===== config.mk =====
export PLATFORM = asap7
export DESIGN_NAME = goose_game_core_flat
export DESIGN_NICKNAME = d
export VERILOG_FILES = /design/src/rtl/goose_pkg.sv /design/src/rtl/goose_game_core_if.sv /design/src/rtl/bcd_counter4.sv /design/src/rtl/goose_game_core.sv /design/src/flat_wrapper.sv
export SDC_FILE = /design/constraint.sdc
export NUM_CORES = 1
export LEC_CHECK = 0
export BUFFER_PORTS_ARGS = -buffer_cell BUFx2_ASAP7_75t_R
export CAP_MARGIN = 5
export CORE_ASPECT_RATIO = 2
export CORE_MARGIN = 0.5
export CORE_UTILIZATION = 50
export CORNER = BC
export DETAILED_ROUTE_END_ITERATION = 12
export PLACE_DENSITY = 0.72
export SYNTH_ARGS = -nofsm -noshare
export SYNTH_HDL_FRONTEND = slang
export SYNTH_SLANG_ARGS = --single-unit

===== constraint.sdc =====
# times in ps, capacitances in fF
create_clock -name clock -period 425 [get_ports clock]
set_clock_uncertainty 20 [all_clocks]
set_input_delay 63.75 -clock clock [delete_from_list [all_inputs] [get_ports clock]]
set_output_delay 63.75 -clock clock [all_outputs]
set_load 0.5 [all_outputs]

===== src/rtl/goose_pkg.sv =====
// Goose Run shared types: FSM states, LFSR taps, BCD widths.
// No ports; imported by the core, its interface users and the score counter.
package goose_pkg;

  typedef enum logic [1:0] {
    IDLE = 2'd0,
    RUN  = 2'd1,
    OVER = 2'd2
  } state_e;

  localparam int LANE_W_DEF = 8;
  localparam int BCD_W      = 4;
  localparam int BCD_DIGITS = 4;

  // x^8+x^6+x^5+x^4+1 -> state bits 7,5,4,3
  localparam logic [7:0] LFSR_TAPS = 8'b1011_1000;

  function automatic logic [7:0] lfsr_next(
    input logic [7:0] s
  );
    return {s[6:0], ^(s & LFSR_TAPS)};
  endfunction

endpackage


===== src/rtl/goose_game_core_if.sv =====
// Goose Run game bus: step/button inputs and display outputs.
// master drives tick/jump_btn/start_btn; slave (core) drives the rest.
interface goose_game_core_if #(
  parameter int LANE_W = 8
);

  logic              tick;
  logic              jump_btn;
  logic              start_btn;
  logic [LANE_W-1:0] lane;
  logic              goose_air;
  logic [15:0]       score;
  logic              running;
  logic              game_over;

  modport master (
    output tick, jump_btn, start_btn,
    input  lane, goose_air, score,
    input  running, game_over
  );

  modport slave (
    input  tick, jump_btn, start_btn,
    output lane, goose_air, score,
    output running, game_over
  );

endinterface


===== src/rtl/bcd_counter4.sv =====
// Four-digit BCD counter, saturating at 9999.
// Ports: clk, clr_n (sync clear), inc, load/load_val (preload), q.
module bcd_counter4
  import goose_pkg::*;
(
  input  logic        clk,
  input  logic        clr_n,
  input  logic        inc,
  input  logic        load,
  input  logic [15:0] load_val,
  output logic [15:0] q
);

  localparam logic [15:0] MAX = 16'h9999;

  logic [15:0]      cnt_q, cnt_d;
  logic             carry;
  logic [BCD_W-1:0] dig;

  always_comb begin
    cnt_d = cnt_q;
    carry = 1'b1;
    dig   = '0;
    if (load) begin
      cnt_d = load_val;
    end else if (inc && cnt_q != MAX) begin
      for (int i = 0; i < BCD_DIGITS; i++) begin
        dig = cnt_q[i*BCD_W +: BCD_W];
        if (carry) begin
          if (dig == 4'd9) begin
            cnt_d[i*BCD_W +: BCD_W] = '0;
          end else begin
            cnt_d[i*BCD_W +: BCD_W] = dig + 1'b1;
            carry = 1'b0;
          end
        end
      end
    end
  end

  always_ff @(posedge clk) begin
    if (!clr_n) cnt_q <= '0;
    else        cnt_q <= cnt_d;
  end

  assign q = cnt_q;

endmodule


===== src/rtl/goose_game_core.sv =====
// Goose Run step engine: one game step per tick (scroll, jump, hit, score).
// Ports: clock, reset_n (sync, active low), gif (slave side of game bus).
module goose_game_core
  import goose_pkg::*;
#(
  parameter int         LANE_W        = LANE_W_DEF,
  parameter int         JUMP_TICKS    = 2,
  parameter int         SPAWN_GAP_MIN = 2,
  parameter logic [7:0] LFSR_SEED     = 8'hA5
) (
  input logic               clock,
  input logic               reset_n,
  goose_game_core_if.slave  gif
);

  localparam int AW = $clog2(JUMP_TICKS + 1);
  localparam int GW = $clog2(SPAWN_GAP_MIN + 1);
  localparam logic [AW-1:0] JT = AW'(JUMP_TICKS);
  localparam logic [GW-1:0] GM = GW'(SPAWN_GAP_MIN);
  // an all-zero LFSR would lock up
  localparam logic [7:0] SEED =
    (LFSR_SEED == 8'h00) ? 8'h01 : LFSR_SEED;

  state_e            state_q, state_d;
  logic [LANE_W-1:0] lane_q, lane_d;
  logic [AW-1:0]     air_q, air_d;
  logic [GW-1:0]     gap_q, gap_d;
  logic              jreq_q, jreq_d;
  logic [7:0]        lfsr_q, lfsr_d;
  logic              gair_q, gair_d;
  logic              run_q, run_d;
  logic              over_q, over_d;
  logic              jump_q, start_q;

  logic jump_rise, start_rise;
  logic spawn, collide;
  logic score_inc, clr_game, score_clr_n;

  assign jump_rise  = gif.jump_btn & ~jump_q;
  assign start_rise = gif.start_btn & ~start_q;

  always_comb begin
    state_d   = state_q;
    lane_d    = lane_q;
    air_d     = air_q;
    gap_d     = gap_q;
    jreq_d    = jreq_q;
    lfsr_d    = lfsr_q;
    gair_d    = gair_q;
    spawn     = 1'b0;
    collide   = 1'b0;
    score_inc = 1'b0;
    clr_game  = 1'b0;
    unique case (state_q)
      IDLE, OVER: begin
        if (start_rise) begin
          state_d  = RUN;
          lane_d   = '0;
          air_d    = '0;
          gap_d    = '0;
          jreq_d   = 1'b0;
          gair_d   = 1'b0;
          clr_game = 1'b1;
        end
      end
      RUN: begin
        if (gif.tick) begin
          if (jreq_q && air_q == '0) begin
            air_d  = JT;
            jreq_d = 1'b0;
          end else if (air_q != '0) begin
            air_d = air_q - 1'b1;
          end
          spawn = lfsr_q[0] && (gap_q >= GM);
          if (spawn)           gap_d = '0;
          else if (gap_q < GM) gap_d = gap_q + 1'b1;
          lane_d  = {spawn, lane_q[LANE_W-1:1]};
          lfsr_d  = lfsr_next(lfsr_q);
          gair_d  = (air_d != '0);
          collide = lane_d[0] && (air_d == '0);
          if (collide) state_d   = OVER;
          else         score_inc = lane_q[0];
        end
        // a rise on a tick cycle is kept for the next tick
        if (jump_rise) jreq_d = 1'b1;
      end
      default: state_d = IDLE;
    endcase
    run_d  = (state_d == RUN);
    over_d = (state_d == OVER);
  end

  always_ff @(posedge clock) begin
    if (!reset_n) begin
      state_q <= IDLE;
      lane_q  <= '0;
      air_q   <= '0;
      gap_q   <= '0;
      jreq_q  <= 1'b0;
      lfsr_q  <= SEED;
      gair_q  <= 1'b0;
      run_q   <= 1'b0;
      over_q  <= 1'b0;
      jump_q  <= 1'b0;
      start_q <= 1'b0;
    end else begin
      state_q <= state_d;
      lane_q  <= lane_d;
      air_q   <= air_d;
      gap_q   <= gap_d;
      jreq_q  <= jreq_d;
      lfsr_q  <= lfsr_d;
      gair_q  <= gair_d;
      run_q   <= run_d;
      over_q  <= over_d;
      jump_q  <= gif.jump_btn;
      start_q <= gif.start_btn;
    end
  end

  assign score_clr_n = reset_n & ~clr_game;

  bcd_counter4 u_score (
    .clk      (clock),
    .clr_n    (score_clr_n),
    .inc      (score_inc),
    .load     (1'b0),
    .load_val (16'h0000),
    .q        (gif.score)
  );

  assign gif.lane      = lane_q;
  assign gif.goose_air = gair_q;
  assign gif.running   = run_q;
  assign gif.game_over = over_q;

endmodule

===== src/flat_wrapper.sv =====
// flat-port wrapper written by rule: the top's interface ports become plain ports
module goose_game_core_flat import goose_pkg::*;
#(
  parameter int         LANE_W        = LANE_W_DEF,
  parameter int         JUMP_TICKS    = 2,
  parameter int         SPAWN_GAP_MIN = 2,
  parameter logic [7:0] LFSR_SEED     = 8'hA5
)
  (clock, reset_n, gif_tick, gif_jump_btn, gif_start_btn, gif_lane, gif_goose_air, gif_score, gif_running, gif_game_over);
  goose_game_core_if #(.LANE_W(LANE_W)) gif_i ();
  input logic clock;
  input logic reset_n;
  input wire logic [$bits(gif_i.tick)-1:0] gif_tick;
  input wire logic [$bits(gif_i.jump_btn)-1:0] gif_jump_btn;
  input wire logic [$bits(gif_i.start_btn)-1:0] gif_start_btn;
  output wire logic [$bits(gif_i.lane)-1:0] gif_lane;
  output wire logic [$bits(gif_i.goose_air)-1:0] gif_goose_air;
  output wire logic [$bits(gif_i.score)-1:0] gif_score;
  output wire logic [$bits(gif_i.running)-1:0] gif_running;
  output wire logic [$bits(gif_i.game_over)-1:0] gif_game_over;
  assign gif_i.tick = gif_tick;
  assign gif_i.jump_btn = gif_jump_btn;
  assign gif_i.start_btn = gif_start_btn;
  assign gif_lane = gif_i.lane;
  assign gif_goose_air = gif_i.goose_air;
  assign gif_score = gif_i.score;
  assign gif_running = gif_i.running;
  assign gif_game_over = gif_i.game_over;
  goose_game_core #(.LANE_W(LANE_W), .JUMP_TICKS(JUMP_TICKS), .SPAWN_GAP_MIN(SPAWN_GAP_MIN), .LFSR_SEED(LFSR_SEED)) u_core (.clock(clock), .reset_n(reset_n), .gif(gif_i));
endmodule

==> summary.md <==
| Metric | Value |
|---|---|
| Status | completed |
| Worst-path cell chain | INVx2 > OR3x1 > OR4x1 > OR5x1 > AND3x2 |
| CP peak stage delay | 73 ps |
| Synth area leader | DFFHQNx1 |
| Maximum VDD drop | 6.73 mV |
| Clock share of power | 0.346 |
| Largest family of logic cells by synthesized area | simple AND/OR/NAND/NOR gates |
| Worst Path Max Fanout | 15 |
| Post-CTS Hold Buffers | 0 |
| Setup WS pre-CTS | 145 ps |
| Lkg Pwr | 23.2 nW |
| Net Sw Frac | 0.238 |
| M2 wire length | 195 um |
| Worst-path clk slew | 17 ps |
| Synth top area cells | DFFHQNx1 (38%), OA21x2 (7.0%), AND4x1 (6.7%), AND2x2 (5.5%), INVx1 (4.0%) |
| Reg power frac | 0.566 |
| Hold Startpoint | gif_jump_btn |
| Flops & latches, synth | 42 |
| Share of layout cells above drive strength 1 | 0.402 |
| Initial core utilization | 0.515 |
| Delay-heaviest family, CP | simple AND/OR/NAND/NOR gates |
| Seq/Total Area, Yosys | 0.382 |
| Hold Path End | u_core.jump_q$_SDFF_PN0_ |
| Die X | 6.66 um |
| Most frequent cells after synthesis | DFFHQNx1 (42), INVx1 (29), OA21x2 (22), AND4x1 (21), AND2x2 (20) |
| Area delta synth->final | 13.9% |
| Vias in the first global route | 2,287 |
| Pwr Total | 0.000274 W |
| R2R setup slack | 155 ps |
| WP data required | 447 ps |
| Register-to-Register Path Depth | 5 |
| Final nets | 285 |
| Starting DRC count in detailed routing | 54 |
| PD cells | 7500 mW/mm2 |
| XOR/XNOR share of the synthesized area | 0.0200 |
| HP Class | input pin to flop |
| Final period util | 0.634 |
| Setup CP Type | flop to flop |
| DRC | 0 |
| Worst path arrival time | 291 ps |
| Cell variety after synth | 31 |
| Vias/cell | 6.38 |
| Remaining global-route overflow | 0 |
| Worst R2R End | u_core.u_score.q[6]$_SDFFE_PN0P_ |
| Final Hold Slack | 13.9 ps |
| Post-synthesis compound-gate area fraction | 0.213 |
| CORE AREA | 62.2 um2 |
| Gp weighted congestion | 0.505 |
| Adder-Cell Fraction of Synth Area | 0 |
| DR pass1 iterations | 3 |
| Height of the die | 12.3 um |
| Internal power | 0.000208 W |
| Total number of cells along the worst setup path | 5 |
| RR Startpoint | u_core.state_q[1]$_SDFF_PN0_ |
| Worst slew pin tran | 83.9 ps |
| Length of routed M4 wiring | 28 um |
| Setup TNS | 0 ps |
| RSZ-0062 raised after global routing | false |
| Final Util | 0.587 |
| Share of synthesized cell area in and, or, nand and nor gates | 0.296 |
| Num Clock Sinks | 42 |
| Tmin final | 270 ps |
| Largest net degree at the start of global routing | 29 |
| Max Slew Vio Count | 0 |
| CP max stage cell | DFFHQNx1 |
| Synthesis Warnings | 1 |
| Post-Route WL | 619 um |
| Vias | 2,316 |
| Hold Fails Final Rpt | 0 |
| Synth Instances | 255 |
| # H-tree levels | 2 |
| PnR worst setup slack | 155 ps |
| CTS Buffer Depth | 2 |
| Slew headroom | 0.738 |
| Setup violators final | 0 |
| Routed wl M3 | 372 um |
| Mapped Nets | 260 |
| CTS tree | built |
| Main synth FF type | DFFHQNx1 |
| Global-route wire length before repair | 1.03 mm |
| Net Sw Power | 0.0000652 W |
| HPWL Detailed | 460 um |
| Post-synthesis area per instance | 0.126 um2 |
| Comb power frac | 0.088 |
| Die Footprint | 82.0 um2 |
| Setup Buffers After CTS | 0 |
| Yosys top cell area share | 0.382 |
| Hold path cells | 2 |
| Routed len/inst | 1.71 um |
| Total CTS buffers | 5 |
| PortBufs | 31 |
| Maximum operating frequency | 3710 MHz |
| # diodes | 0 |
| Startpoint types | flop |
| Worst Setup End Kind | flop |
| Buf+Inv Stages, Crit Path | 1 |
| Post-route antenna net violation count | 0 |
| Post_cts resized | 0 |
| Row cnt | 41 |
| Cell Area, Synth | 32.0 um2 |
| Clk Latency, worst-skew pair | 42 ps |
| # IOs | 32 |
| Asr flop ratio synth | 0 |
| GRT Util Overall | 0.0987 |
| Root Buffer | BUFx4 |
| MaxCap Viol Count | 0 |
| Cell with the most instances after synthesis | DFFHQNx1 |
## metal layers
layer  part of all wire  GRT usage
M2                 0.32      0.184
M3                 0.60      0.232
M4                0.045     0.0227
M5                0.036     0.0335
M6                    0          0
M7                    0          0
## how the worst max path moves through the flow
stage	start	endpoint	slack (ps)
floorplan	u_core.u_score.q[5]$_SDFFE_PN0P_	u_core.u_score.q[0]$_SDFFE_PN0P_	212
global placement	gif_tick	u_core.u_score.q[6]$_SDFFE_PN0P_	147
detailed placement	gif_tick	u_core.u_score.q[6]$_SDFFE_PN0P_	145
CTS	u_core.state_q[1]$_SDFF_PN0_	u_core.u_score.q[6]$_SDFFE_PN0P_	158
global route	u_core.state_q[1]$_SDFF_PN0_	u_core.u_score.q[6]$_SDFFE_PN0P_	148
finish	u_core.state_q[1]$_SDFF_PN0_	u_core.u_score.q[6]$_SDFFE_PN0P_	155
## kinds of logic after synthesis
group                     after synthesis
xor gates and xnor gates                4
DFF                                    42
AOI/OAI and AO/OA                      59
buffers and inverters                  50
and+or+nand+nor                       100
## per-stage QoR
stage	instance area, um2	cells
final	36.5	363
after global routing	36.5	363
after CTS	36.5	363
after detailed placement	35.6	355
after global placement	35.6	355
after floorplan	32.0	255
## registers in the layout (all words and copies together), names as in the netlist
register              cells
u_core.gif.goose_air      1
u_core.u_score.q         16
u_core.gap_q              2
u_core.air_q              2
u_core.lfsr_q             8
u_core.start_q            1
u_core.jreq_q             1
u_core.state_q            2
u_core.jump_q             1
u_core.gif.lane           8
## cell type report
class / instances / area (um2)
inverters: 37 / 1.79
well taps: 82 / 2.39
fillers: 361 / 25.7
repair buffers: 31 / 2.26
clock buffers: 8 / 0.860
multi-input cells: 163 / 16.9
flip-flops and latches: 42 / 12.2
## placed cells by master, fill, tap and decap left out, drive strengths merged
cell,count
NAND3,1
OR3,12
AO21,14
OR2,1
OR5,5
INV,37
DFFHQN,42
AOI21,4
AND5,2
OA211,10
NAND2,14
AO211,1
OA21,22
AND2,20
OAI21,2
NOR2,1
OA31,3
OR4,6
XNOR2,4
AND4,23
AND3,15
AO32,1
AO31,2
BUF,39
## power by group through the flow
| stage | registers [W] | logic [W] | clock network (W) |
|---|---|---|---|
| final | 0.000155 | 0.0000241 | 0.0000946 |
| after global routing | 0.000155 | 0.0000254 | 0.000100 |
| after CTS | 0.000155 | 0.0000243 | 0.0000963 |
| after detailed placement | 0.000161 | 0.0000242 | 0 |
| after global placement | 0.000161 | 0.0000241 | 0 |
| after floorplan | 0.000160 | 0.0000222 | 0 |
## worst register-to-register path: stages, from the launching register on
cell      delay [ps]
DFFHQNx1          73
INVx2             14
OR3x1             50
OR4x1             59
OR5x1             39
AND3x2            14
Power figures use the tool's default switching activity.
